`config.mk`:
```
export PLATFORM = ihp-sg13g2
export DESIGN_NAME = instr_realign_buf
export DESIGN_NICKNAME = d
export VERILOG_FILES = /design/src/rtl/instr_realign_buf.sv
export SDC_FILE = /design/constraint.sdc
export NUM_CORES = 1
export LEC_CHECK = 0
export BUFFER_PORTS_ARGS = -buffer_cell sg13g2_buf_2
export CORE_UTILIZATION = 48
export CTS_CLUSTER_SIZE = 7
export DETAILED_ROUTE_END_ITERATION = 7
export GPL_TIMING_DRIVEN = 0
export PLACE_DENSITY = 0.79
export SKIP_LAST_GASP = 1
export SYNTH_ARGS = -nofsm -noshare
export SYNTH_HDL_FRONTEND = slang
export SYNTH_SLANG_ARGS = --single-unit
```
`constraint.sdc`:
```
create_clock -name clk_i -period 2.2 [get_ports clk_i]
set_clock_uncertainty 0.1 [all_clocks]
set_input_delay 0.33 -clock clk_i [delete_from_list [all_inputs] [get_ports clk_i]]
set_output_delay 0.33 -clock clk_i [all_outputs]
set_load 0.01 [all_outputs]
```
`src/rtl/instr_realign_buf.sv`:
```
// instr_realign_buf: splits aligned fetch blocks into 16/32-bit RV32IC instructions through a halfword FIFO.
module instr_realign_buf #(
  parameter int          FETCH_W  = 32,
  parameter int          DEPTH    = 8,
  parameter logic [31:0] RESET_PC = 32'h0
) (
  input  logic               clk_i,
  input  logic               rst_i,
  input  logic               flush_i,
  input  logic [31:0]        flush_pc_i,
  input  logic               fetch_valid_i,
  output logic               fetch_ready_o,
  input  logic [FETCH_W-1:0] fetch_data_i,
  output logic               instr_valid_o,
  input  logic               instr_ready_i,
  output logic [31:0]        instr_o,
  output logic [31:0]        instr_pc_o,
  output logic               instr_compressed_o
);
  localparam int NHW = FETCH_W / 16;
  localparam int AW  = $clog2(DEPTH);
  localparam int CW  = $clog2(DEPTH + 1);
  localparam int DW  = $clog2(FETCH_W / 8) - 1;
  logic [15:0]   mem_q [DEPTH];
  logic [AW-1:0] rd_q, rd_d, wr_q, wr_d;
  logic [CW-1:0] cnt_q, cnt_d, need, push_n;
  logic [31:0]   pc_q, pc_d;
  logic [DW-1:0] drop_q, drop_d;
  logic [15:0]   hw0, hw1;
  logic          comp, push, pop;
  assign hw0                = mem_q[rd_q];
  assign hw1                = mem_q[AW'(rd_q + 1'b1)];
  assign comp               = hw0[1:0] != 2'b11;
  assign need               = comp ? CW'(1) : CW'(2);
  assign instr_valid_o      = cnt_q >= need;
  assign fetch_ready_o      = (CW'(DEPTH) - cnt_q) >= CW'(NHW);
  assign push               = fetch_valid_i & fetch_ready_o & ~flush_i;
  assign pop                = instr_valid_o & instr_ready_i & ~flush_i;
  assign push_n             = CW'(NHW) - CW'(drop_q);
  assign instr_o            = !instr_valid_o ? 32'h0 : comp ? {16'h0, hw0} : {hw1, hw0};
  assign instr_pc_o         = pc_q;
  assign instr_compressed_o = instr_valid_o & comp;
  always_comb begin
    rd_d   = pop ? AW'(rd_q + AW'(need)) : rd_q;
    wr_d   = push ? AW'(wr_q + AW'(push_n)) : wr_q;
    cnt_d  = CW'(cnt_q + (push ? push_n : CW'(0)) - (pop ? need : CW'(0)));
    pc_d   = pop ? pc_q + (comp ? 32'd2 : 32'd4) : pc_q;
    drop_d = push ? '0 : drop_q;
    if (flush_i) begin
      rd_d   = '0;
      wr_d   = '0;
      cnt_d  = '0;
      pc_d   = {flush_pc_i[31:1], 1'b0};
      drop_d = flush_pc_i[DW:1];
    end
  end
  always_ff @(posedge clk_i or posedge rst_i) begin
    if (rst_i) begin
      rd_q   <= '0;
      wr_q   <= '0;
      cnt_q  <= '0;
      pc_q   <= RESET_PC;
      drop_q <= '0;
    end else begin
      rd_q   <= rd_d;
      wr_q   <= wr_d;
      cnt_q  <= cnt_d;
      pc_q   <= pc_d;
      drop_q <= drop_d;
    end
  end
  // After a redirect the leading halfwords before the target are skipped, packing the rest at wr_q.
  always_ff @(posedge clk_i) begin
    if (push)
      for (int i = 0; i < NHW; i++)
        if (i >= int'(drop_q))
          mem_q[AW'(wr_q + AW'(i) - AW'(drop_q))] <= fetch_data_i[16*i +: 16];
  end
endmodule

```
# After elaboration in Yosys (flattened, before gate mapping)
# Memory sizes are Yosys's and may differ from the RTL's.
# Index checks and enable logic that the tools add are counted.
[classes]
bitwise = 6
addsub = 11
reduce_logical = 2
mux = 20
order_cmp = 3
eq_ne = 1
[op_table]
columns = ["op", "count"]
rows = [
  ["two-way mux 32 bit", 4],
  ["adder 32 x 3 -> 32 bit", 1],
  ["two-way mux 3 bit", 5],
  ["two-way mux 4 bit", 2],
  ["two-way mux 1 bit", 7],
  ["adder 3 x 1 -> 3 bit (second input constant)", 2],
  ["subtractor 3 x 1 -> 3 bit", 2],
  ["AND 1 bit", 5],
  ["adder 4 bit", 1],
  [">= comparator 4 x 2 -> 1 bit", 1],
  [">= comparator 4 x 2 -> 1 bit (second input constant)", 1],
  ["two-way mux 2 bit", 2],
  ["nonzero test 2 bit", 2],
  ["subtractor 4 x 2 -> 4 bit", 1],
  ["subtractor 4 bit (first input constant)", 1],
  ["adder 3 x 2 -> 3 bit", 1],
  ["adder 3 bit", 1],
  ["subtractor 2 x 1 -> 3 bit (first input constant)", 1],
  ["inequality test 2 bit (second input constant)", 1],
  [">= comparator 1 bit (first input constant)", 1],
  ["inverter 1 bit", 1],
]
[totals]
regBits = 43
mem_count = 1
input_bits = 69
ramBits = 128
[mem_list]
columns = ["name", "depth", "word_bits", "read_ports", "rd_clocked_by_memory_dff", "wr", "line", "source"]
rows = [
  ["mem_q", 8, 16, 2, 0, 2, "24", "logic [15:0] mem_q [DEPTH];"],
]

# Depth between registers and ports, before layout
# Gate-level depths: netlist (run 1).
# An unclocked memory read counts as a cell.
[logic_depth]
ltp_word = 9
depth_mapped = 13
ltp_nobuf = 9

# Worst setup path before layout (run 1)
# No wires, ideal clock.
[synth_timing]
kind = "register to register"
from = "register rd_q[1]"
to = "register pc_q[6] (netlist: instr_pc_o[6])"
synth_period_minus_slack_ns = 1.737
slack_ns = 0.463
required_ns = 1.972
stages_incl_launch_ff = 13
t_arrival_ns = 1.509
n_path_buf = 5
setup_ns = 0.128
cell_sequence = "dfrbpq_1 -> buf_4 -> mux4_1 -> or2_1 -> buf_2 -> and2_1 -> buf_1 -> a221oi_1 -> buf_2 -> buf_8 -> nand4_1 -> xor2_1 -> o21ai_1"
[synth_via]
elab_chain_len = 7
elab_cells_between_ends = 11
cone_classes = "1 x add/sub; 1 x order compare; 1 x eq/ne; 4 x mux; 2 x bitwise; 1 x reduce/logical; 1 x memory"
[synth_lines]
columns = ["element", "line", "source"]
rows = [
  ["start, declared", "25", "logic [AW-1:0] rd_q, rd_d, wr_q, wr_d;"],
  ["start signal, assigned", "65", "rd_q <= rd_d;"],
  ["memory (8 x 16 bit) (*)", "-", ""],
  ["inequality test 2 bit (*)", "33", "assign comp = hw0[1:0] != 2'b11;"],
  ["branches (longest 5 deep; another with adder 32 x 3 -> 32 bit)", "-", ""],
  ["end signal, assigned", "68", "pc_q <= pc_d;"],
  ["end, declared", "27", "logic [31:0] pc_q, pc_d;"],
]
# Mark *: on every way between the ends. The select of a mux whose other input is x is not followed.
# A chain may end at the register's enable or synchronous reset.

# Final worst setup path (run 1)
[layout_timing]
from = "register rd_q[0]"
to = "output port instr_o[22]"
[layout_via]
elab_chain_len = 5
elab_cells_between_ends = 7
cone_classes = "1 x add/sub; 1 x order compare; 1 x eq/ne; 3 x mux; 1 x memory"
[layout_lines]
columns = ["element", "line", "source"]
rows = [
  ["memory (8 x 16 bit) (*)", "-", ""],
  ["inequality test 2 bit", "33", ""],
  ["two-way mux 2 bit", "34", "assign need = comp ? CW'(1) : CW'(2);"],
  [">= comparator 4 x 2 -> 1 bit", "35", "assign instr_valid_o = cnt_q >= need;"],
  ["two-way mux 32 bit (*)", "40", "assign instr_o = !instr_valid_o ? 32'h0 : comp ? {16'h0, hw0} : {hw1, hw0};"],
  ["end, declared", "16", "output logic [31:0] instr_o,"],
]
# Mark *: on every way between the ends. The rest lies on a longest branch, timed or not.

==> results of run 1 <==
cells in the mapped netlist, types with 7 or more instances:
master / count / share of area [%]
nor2_1: 78 / 2.8
and3_1: 7 / 0.45
nand4_1: 19 / 1.0
nand2_1: 54 / 2.0
a22oi_1: 22 / 1.2
nand2b_1: 33 / 1.5
mux2_1: 202 / 18
xnor2_1: 16 / 1.2
nor2b_1: 61 / 2.8
mux4_1: 35 / 6.7
nand3_1: 21 / 0.96
a21oi_1: 92 / 4.2
inv_1: 26 / 0.71
xor2_1: 28 / 2.0
and2_1: 17 / 0.78
o21ai_1: 82 / 3.7
dfrbpq_1: 170 / 42
buf_2: 27 / 1.2
buf_1: 98 / 3.6
cell usage in the layout, fill, tap and decap left out, types with 3 or more instances in the layout:
master         Yosys  final
nand2_1           54     53
nand3_1           21     21
dfrbpq_1         170    167
buf_2             27    139
and4_1             5      5
o21ai_1           82     82
mux4_1            35     35
and2_1            17     15
xor2_1            28     28
mux2_1           202    202
dlygate4sd3_1      0     18
nor2b_1           61     61
nand2b_1          33     32
nor2_1            78     56
a21oi_2            0     10
nor3_1             5      4
nand4_1           19     19
buf_16             0     22
buf_8              5     64
and3_1             7      7
dfrbpq_2           0      3
buf_1             98    149
nor2_2             1     23
a21oi_1           92     82
buf_4              4     27
xnor2_1           16     16
inv_1             26     35
tiehi              1    128
a221oi_1           5      5
or2_1              4      4
a22oi_1           22     22
per-stage QoR:
step | hold slack, ns | setup TNS, ns | worst slack, ns | power (mW)
floorplan | 0.1803 | 0 | 0.4626 | 9.558
global placement | 0.1931 | -0.1858 | -0.09470 | 10.85
detailed placement | 0.1966 | -27.11 | -0.4836 | 11.24
CTS | 0.001501 | -0.08589 | -0.03921 | 15.14
global route | 0.009569 | -3.787 | -0.1610 | 16.19
finish | 0.03269 | -0.1333 | -0.03627 | 15.63
registers in the layout, indices dropped and copies added, names as in the netlist:
register,cells
rd_q,3
cnt_q,4
mem_q,128
wr_q,3
drop_q,1
instr_pc_o,31
routing by layer:
metal | vias to the layer above | share of wire (%) | global-route usage [%]
Metal5 | - | 0.87 | 0.2418
Metal4 | 32 | 11 | 2.442
Metal3 | 683 | 41 | 18.19
Metal2 | 4732 | 47 | 30.54
Metal1 | 4810 | - | -
layout make-up:
| type | count | share of cell area (%) |
|---|---|---|
| Clock inverter | 10 | 0.2140 |
| Tie cell | 129 | 3.680 |
| Sequential cell | 170 | 32.76 |
| Buffer | 128 | 5.035 |
| Timing Repair Buffer | 242 | 10.81 |
| Inverter | 27 | 0.5920 |
| Clock buffer | 49 | 5.913 |
| Multi-Input combinational cell | 797 | 41.00 |
cell families after synthesis:
| family | Yosys count | share of synthesized area [%] |
|---|---|---|
| AND/OR/NAND/NOR | 314 | 13.74 |
| buffers and inverters | 161 | 6.438 |
| XOR/XNOR | 44 | 3.210 |
| other | 2 | 0.07295 |
| flip-flops | 170 | 41.85 |
| AO/OA/AOI/OAI | 202 | 9.561 |
| multiplexers | 237 | 25.12 |
power breakdown:
part | switching (mW) | total, mW | internal [mW]
Combinational | 2.83 | 6.01 | 3.18
Sequential | 0.562 | 6.37 | 5.81
Clock | 1.07 | 3.25 | 2.17
worst min-delay path: stages:
cell and delay (ns):
buf_2 0.06, nand2_1 0.03, o21ai_1 0.04
what timing repair did:
action | CTS | global route
hold endpoints to repair | 16 | 2
setup buffers | 26 | 27
pin swaps | 10 | 21
hold buffers | 16 | 2
gates resized for setup | 136 | 60
setup endpoints to repair | 119 | 122
final timing paths:
check | endpoint | slack, ns | cells after the start
worst max-delay path | instr_o[22] | -0.04 | 14
max in group asynchronous | instr_pc_o[28] | 1.04 | 5
min in group asynchronous | rd_q[1] | 0.36 | 3
worst min register to register | mem_q[1][14] | 0.21 | 2
worst max register to register | mem_q[3][11] | 0.09 | 13
worst min-delay path | instr_pc_o[26] | 0.03 | 3
==> results.cfg, run 1 <==
[power]
power_density_mw_per_mm2 = 614.4
p_leak_nw = 1167
vdd_drop_max_mv = 12.34

[drt]
routedWlPerCell_um = 35.75
dr.first_iter.drc_count = 992
metal3_length_um = 22710
dr_wl_metal4_um = 6295
drt-pass1-iter-count = 6
vias = 10257
routed_wirelength_um = 55490
drc_errors = 0
wirelength_metal2_um = 25990
vias_per_cell = 6.609
antenna_left = 0

[setup_path]
crit_top_cell = buf_8
critPathBufInv = 8
max_stage_delay_ns = 0.20
crit_fanout = 8
startpoint_type = flop
required_ns = 1.77
path_cells = buf_8, buf_8, and2_1, a22oi_1, buf_1, nand2b_2, buf_4, nand2_2, nand2b_1, buf_8, buf_8, buf_16, nor2_2, buf_2
critical_path.startpoint = rd_q[0]
reg2reg_from = cnt_q[0]
crit_type = reg2out
crit_path_end_kind = primary output
cp_slowest_cell = dfrbpq_2
cpLargestDelayFamily = buffers and inverters
arrival_ns = 1.81

[sta]
worstMarginPinSlew_ns = 0.3722
slew_headroom_pct = 85.16
finalCritPeriodShare_pct = 101.6
finalHoldViolations = 0
max_freq_ghz = 0.4472
setup_viol = 12
period_minus_slack_ns = 2.236
drv_slew = 0
drv_fanout = 1
setup_slack_ns = -0.03627
rsz0062_at_grt = yes

[grt]
grt_max_degree = 17
antenna_found_initial = 0
grt_overflow = 0
grt_pass1_vias = 9903
grt_first_pass_wirelength_um = 79160
grt_use_total_pct = 12.45

[floorplanning]
row_count = 53
die_w_um = 238.6
core_mm2 = 0.04068
start_util_pct = 48.92
ios = 136
fp.dieH_um = 238.6
tapCellCount = 0
die_area_mm2 = 0.05693

[placement]
place_congestion = 0.5525
placed_cells = 1434
place_area_mm2 = 0.02229
portBuffers = 100
dp_hpwl_um = 40070

[cts]
clkLatencyLatePin_ns = 0.38
htreeDepth = 5
cts_num_sinks = 170
cts_tree = built
cts_root_buf = buf_8
clockBufferDepth = 3
clkTransAtPathRegs_ns = 0.03
cts-buffers-inserted = 49

[logic_synthesis]
yosys_most_used_dff = dfrbpq_1
synth.avg_cell_area_um2 = 17.61
seq_area_frac_synth_pct = 41.85
synth-warning-count = 1
syn_inst = 1130
synth_cell_type_count = 36
syn-cell-area_mm2 = 0.01990
synth.ff_latch_count = 170

[layout]
n_antenna_cell = 0
area_growth_pct = 27.85
drive_gt1_share_pct = 19.20
n_fill_cell = 1924
finalNetCount = 1613
seq_area_mm2 = 0.008334
stdcell_area_mm2 = 0.02544
postLayoutCoreUtil_pct = 62.54
final_cell_count_no_fill = 1552
multi_input_area_mm2 = 0.01043

[hold_path]
hp-class = in2reg
worstHoldStart = flush_pc_i[26]

[status]
violations = fanout limit, setup timing
outcome = finished with violations

[run]
max_cap_violations = 0
No activity file was read; power rests on OpenSTA's default activity.
==> run 2: changes to the inputs <==
REMOVE_ABC_BUFFERS = 1   (was default)
==> run 2 against run 1 <==
Compared with the run above: the run still ends with fanout limit, setup timing unresolved; fmax up 0.48%; setup slack improved by 0.011 ns; sequential power hardly changed; die area unchanged; design area fell by 2.4%; cell count shrank 3.2%; via count shrank 5.4%; critical path type is now in2reg.
==> results.cfg, run 2 (synthesis gave the netlist of run 1 again) <==
[drt]
drt-pass1-iter-count = 5
routedWlPerCell_um = 33.54
vias_per_cell = 6.453
antenna_left = 0
drc_errors = 0
vias = 9699
routed_wirelength_um = 50410
dr.first_iter.drc_count = 871

[setup_path]
cpLargestDelayFamily = buffers and inverters
crit_top_cell = buf_2
arrival_ns = 2.37
crit_fanout = 8
startpoint_type = input port
critPathBufInv = 9
crit_type = in2reg
r2r_slack_ns = -0.01
reg2reg_from = cnt_q[1]
cp_slowest_cell = o21ai_1
r2r-end = mem_q[5][8]
crit_path_end_kind = flop
required_ns = 2.35
reg2regPathDepth = 11
max_stage_delay_ns = 0.21
path_cells = buf_2, buf_1, buf_2, nand2b_1, a221oi_1, buf_2, buf_1, nand3_1, buf_2, buf_4, o21ai_1, buf_8, buf_4, mux2_1

[layout]
finalNetCount = 1564
area_growth_pct = 24.79
n_fill_cell = 1918
largest_register = mem_q
seq_area_mm2 = 0.008335
layout_common_cells = mux2_1 (202), dfrbpq_1 (166), buf_2 (150)
multi_input_area_mm2 = 0.01040
stdcell_area_mm2 = 0.02483
drive_gt1_share_pct = 19.49
layout_commonest_cell = mux2_1
largest_reg_flops = 128
n_antenna_cell = 0

[placement]
pre_cts_slack_ns = -1.583
place_area_mm2 = 0.02182
portBuffers = 133
dp_hpwl_um = 34810
place_congestion = 0.5368

[floorplanning]
core_mm2 = 0.04068
tapCellCount = 0
start_util_pct = 48.92
die_w_um = 238.6
ios = 136
fp.dieH_um = 238.6
die_area_mm2 = 0.05693
row_count = 53

[sta]
rsz0062_at_grt = yes
setup_viol = 12
finalCritPeriodShare_pct = 101.2
drv_slew = 0
slew_headroom_pct = 85.66
max_freq_ghz = 0.4493
drv_fanout = 1
period_minus_slack_ns = 2.226
finalHoldViolations = 0
setup_slack_ns = -0.02567
worstMarginPinSlew_ns = 0.3597

[grt]
grt_use_total_pct = 11.20
grt_overflow = 0
metal4_usage_pct = 1.141
grtUsagemetal3_pct = 17.17
grt_first_pass_wirelength_um = 72330
metal2_usage_pct = 27.75
grt_max_degree = 17
antenna_found_initial = 0
grt_pass1_vias = 9423
grt.busiest_layer = Metal2

[hold_path]
hp-class = in2reg
worstHoldStart = flush_pc_i[7]
hold_path_depth = 3
holdPathEnd = instr_pc_o[7]

[power]
power_density_mw_per_mm2 = 609.0
vdd_drop_max_mv = 7.015
p_leak_nw = 1204

[status]
violations = fanout limit, setup timing
outcome = finished with violations

[cts]
clkLatencyLatePin_ns = 0.37
clkTransAtPathRegs_ns = 0.03
cts-buffers-inserted = 49
clockBufferDepth = 3
htreeDepth = 5
cts_root_buf = buf_8
cts_tree = built
cts_num_sinks = 170

[run]
max_cap_violations = 0
==> run 2: cell type report <==
class | count | area share, %
clock inverter | 10 | 0.2192
tie | 129 | 3.770
timing repair buffer | 321 | 13.90
multi-input combinational | 797 | 41.87
inverter | 27 | 0.6211
clock buffer | 49 | 6.057
sequential | 170 | 33.57
==> run 2: where the power goes <==
group	switching (mW)	internal, mW	total [mW]
logic	2.49	3.02	5.51
registers	0.571	5.81	6.38
clock network	1.06	2.17	3.24
total	4.12	11.0	15.1
==> run 2: per-layer routing <==
layer / routed length (um) / up-vias
Metal1: - / 4722
Metal2: 24860 / 4490
Metal3: 21260 / 474
Metal4: 4242 / 13
Metal5: 44 / -
==> run 2: how the worst max path moves through the flow <==
stage / start / slack, ns / cells after the start / endpoint
final: flush_i / -0.03 / 14 / mem_q[5][8]
after global routing: cnt_q[1] / -0.09 / 11 / mem_q[5][9]
after CTS: rd_q[0] / -0.06 / 12 / instr_o[21]
after detailed placement: flush_i / -1.58 / 13 / mem_q[7][11]
after global placement: flush_i / -3.04 / 6 / mem_q[5][8]
after floorplan: rd_q[1] / -1.85 / 7 / instr_pc_o[22]
==> run 2: worst min-delay path: stages <==
cell     delay, ns
buf_2         0.06
nand2_1       0.04
o21ai_1       0.04
==> run 2: metrics by stage <==
stage / util [%] / hold WS [ns] / setup TNS, ns / instances / total power [mW]
after floorplan: - / 0.1809 / -145.93 / 1123 / 9.513
after global placement: 51.37 / 0.1945 / -440.24 / 1256 / 10.78
after detailed placement: 53.65 / 0.1958 / -160.95 / 1384 / 10.87
after CTS: 59.90 / 0.002821 / -0.4542 / 1476 / 14.83
after global routing: 61.05 / 0.0001890 / -2.822 / 1503 / 15.74
final: 61.05 / 0.02855 / -0.1549 / 1503 / 15.12
==> run 2: repair_timing <==
| item | in CTS | in global routing |
|---|---|---|
| resized for setup | 136 | 46 |
| hold buffers | 1 | 6 |
| gates cloned | 0 | 0 |
| pin swaps | 23 | 19 |
| setup buffers | 36 | 25 |
| endpoints found under the setup margin | 190 | 141 |
| endpoints found under the hold margin | 1 | 6 |
==> run 3: changes to the inputs <==
CELL_PAD_IN_SITES_DETAIL_PLACEMENT = 1   (was default)
CELL_PAD_IN_SITES_GLOBAL_PLACEMENT = 1   (was default)
PLACE_DENSITY = 0.93   (was 0.79)
clock period = 2.5 ns   (was 2.2 ns; I/O delays follow)
==> run 3 against run 2 <==
Compared with the run above: cell count shrank 1.7%; clock-buffer cell count is the same; worst hold slack improved by 0.036 ns; register-to-register slack gained 0.07 ns; die area unchanged; critical endpoint is now mem_q[4][1]; via count rose by 11%; combinational power fell by 13%; sequential share of layout area is 1.0 points higher; global-route usage rose by 3.0 points; the flow still finishes with violations (fanout limit, setup timing).
==> results.cfg, run 3 (synthesis gave the netlist of run 1 again) <==
[drt]
drt-pass1-iter-count = 5
dr_wl_metal4_um = 8029
metal3_length_um = 24680
routedWlPerCell_um = 44.35
routed_wirelength_um = 65510
dr.max_layer_used = Metal5
vias = 10769
drc_errors = 0
wirelength_metal2_um = 32590
antenna_left = 0
vias_per_cell = 7.291
dr.first_iter.drc_count = 1094

[power]
power_density_mw_per_mm2 = 558.9
seqPwrFrac_pct = 42.4
power_switching_mw = 4.143
comb_power_share_pct = 35.6
vdd_drop_max_mv = 13.21
clkPwrFrac_pct = 22.0
swShare_pct = 30.75
p_leak_nw = 1040
internal-power_mw = 9.331

[layout]
multi_input_area_mm2 = 0.01035
drive_gt1_share_pct = 18.21
n_fill_cell = 2580
layout_commonest_cell = mux2_1
layout_common_cells = mux2_1 (202), dfrbpq_1 (167), buf_2 (160)
area_growth_pct = 21.17
n_antenna_cell = 0
largest_register = mem_q
seq_area_mm2 = 0.008334
finalNetCount = 1538
largest_reg_flops = 128
stdcell_area_mm2 = 0.02411

[sta]
max_freq_ghz = 0.3853
setup_slack_ns = -0.09536
timing.hold.ws_ns = 0.06427
finalHoldViolations = 0
tns_ns = -0.4753
period_minus_slack_ns = 2.595
setup_viol = 20
drv_fanout = 1
drv_slew = 0
slew_headroom_pct = 83.10
worstMarginPinSlew_ns = 0.4237
finalCritPeriodShare_pct = 103.8
rsz0062_at_grt = yes

[cts]
clockBufferDepth = 3
cts_num_sinks = 170
cts_root_buf = buf_8
clkTransAtPathRegs_ns = 0.03
clkLatencyLatePin_ns = 0.38
htreeDepth = 5
cts-buffers-inserted = 49
ctsHoldBuffers = 0
cts_tree = built

[floorplanning]
ios = 136
die_w_um = 238.6
tapCellCount = 0
start_util_pct = 48.92
die_area_mm2 = 0.05693
fp.dieH_um = 238.6
core_mm2 = 0.04068
row_count = 53

[setup_path]
arrival_ns = 2.74
crit_path_end_kind = flop
required_ns = 2.65
crit_fanout = 8
startpoint_type = input port
crit_type = in2reg

[status]
outcome = finished with violations
violations = fanout limit, setup timing

[grt]
antenna_found_initial = 0
grt_first_pass_wirelength_um = 89930
grt_pass1_vias = 10223
grt_overflow = 0
grt_max_degree = 17
grt_use_total_pct = 14.23

[placement]
place_area_mm2 = 0.02181
place_congestion = 0.5350
portBuffers = 133
dp_hpwl_um = 40670
pre_cts_slack_ns = -1.309

[run]
max_cap_violations = 0

[hold_path]
hp-class = in2reg
-- run 3: cell types whose count changed in the layout (fill, tap and decap cells not counted), sizes merged --
cell / previous run / this run
buf: 363 / 344
dlygate4sd3: 7 / 0
-- run 3: what timing repair did --
action,4_1_cts,5_1_grt
gates resized for setup,77,42
setup buffers,27,13
endpoints found under the setup margin,188,136
pin swaps,7,5
-- run 3: per-stage QoR --
step                      util, %  instances  power [mW]
final                       59.28       1477       13.48
after global routing        59.28       1477       13.91
after detailed placement    53.62       1382       9.721
after floorplan                 -       1123       8.371
after global placement      51.37       1256       9.490
after CTS                   58.61       1464       12.99
-- run 3: final timing paths --
check / startpoint / to / slack (ns) / cells past startpoint
worst min register to register: mem_q[7][4] / mem_q[7][4] / 0.22 / 1
worst min-delay path: flush_pc_i[10] / instr_pc_o[10] / 0.06 / 3
worst max register to register: cnt_q[1] / mem_q[4][1] / 0.06 / 11
max in group asynchronous: rst_i / instr_pc_o[28] / 1.50 / 4
min in group asynchronous: rst_i / cnt_q[1] / 0.18 / 2
worst max-delay path: flush_i / mem_q[4][1] / -0.1 / 15
-- run 3: area by class of cell --
cell class,instances,share of cell area [%]
Clock buffer,49,6.238
Clock inverter,10,0.2258
Inverter,27,0.6321
Multi-Input combinational cell,797,42.92
Sequential cell,170,34.56
Tie cell,129,3.883
Timing Repair Buffer,295,11.54
-- run 3: critical path, cell delays in order --
cell	delay, ns
buf_2	0.07
buf_1	0.14
buf_2	0.15
buf_2	0.15
nand2b_1	0.11
a221oi_1	0.19
buf_2	0.20
buf_1	0.10
nand3_1	0.09
buf_1	0.19
buf_2	0.20
nand2b_1	0.22
buf_4	0.19
mux2_1	0.18
mux2_1	0.17
-- run 3: per-layer routing --
metal | track usage, % | vias to the layer above
Metal4 | 2.894 | 18
Metal3 | 18.92 | 772
Metal1 | - | 4664
Metal2 | 37.54 | 5315
Metal5 | 0 | -
-- run 3: power by group through the flow --
stage               registers, mW  clock network, mW  logic (mW)
global route                 5.76               3.07        5.08
global placement             5.85                  0        3.64
CTS                          5.65               2.90        4.45
finish                       5.71               2.97        4.80
floorplan                    5.66                  0        2.72
detailed placement           5.63                  0        4.09
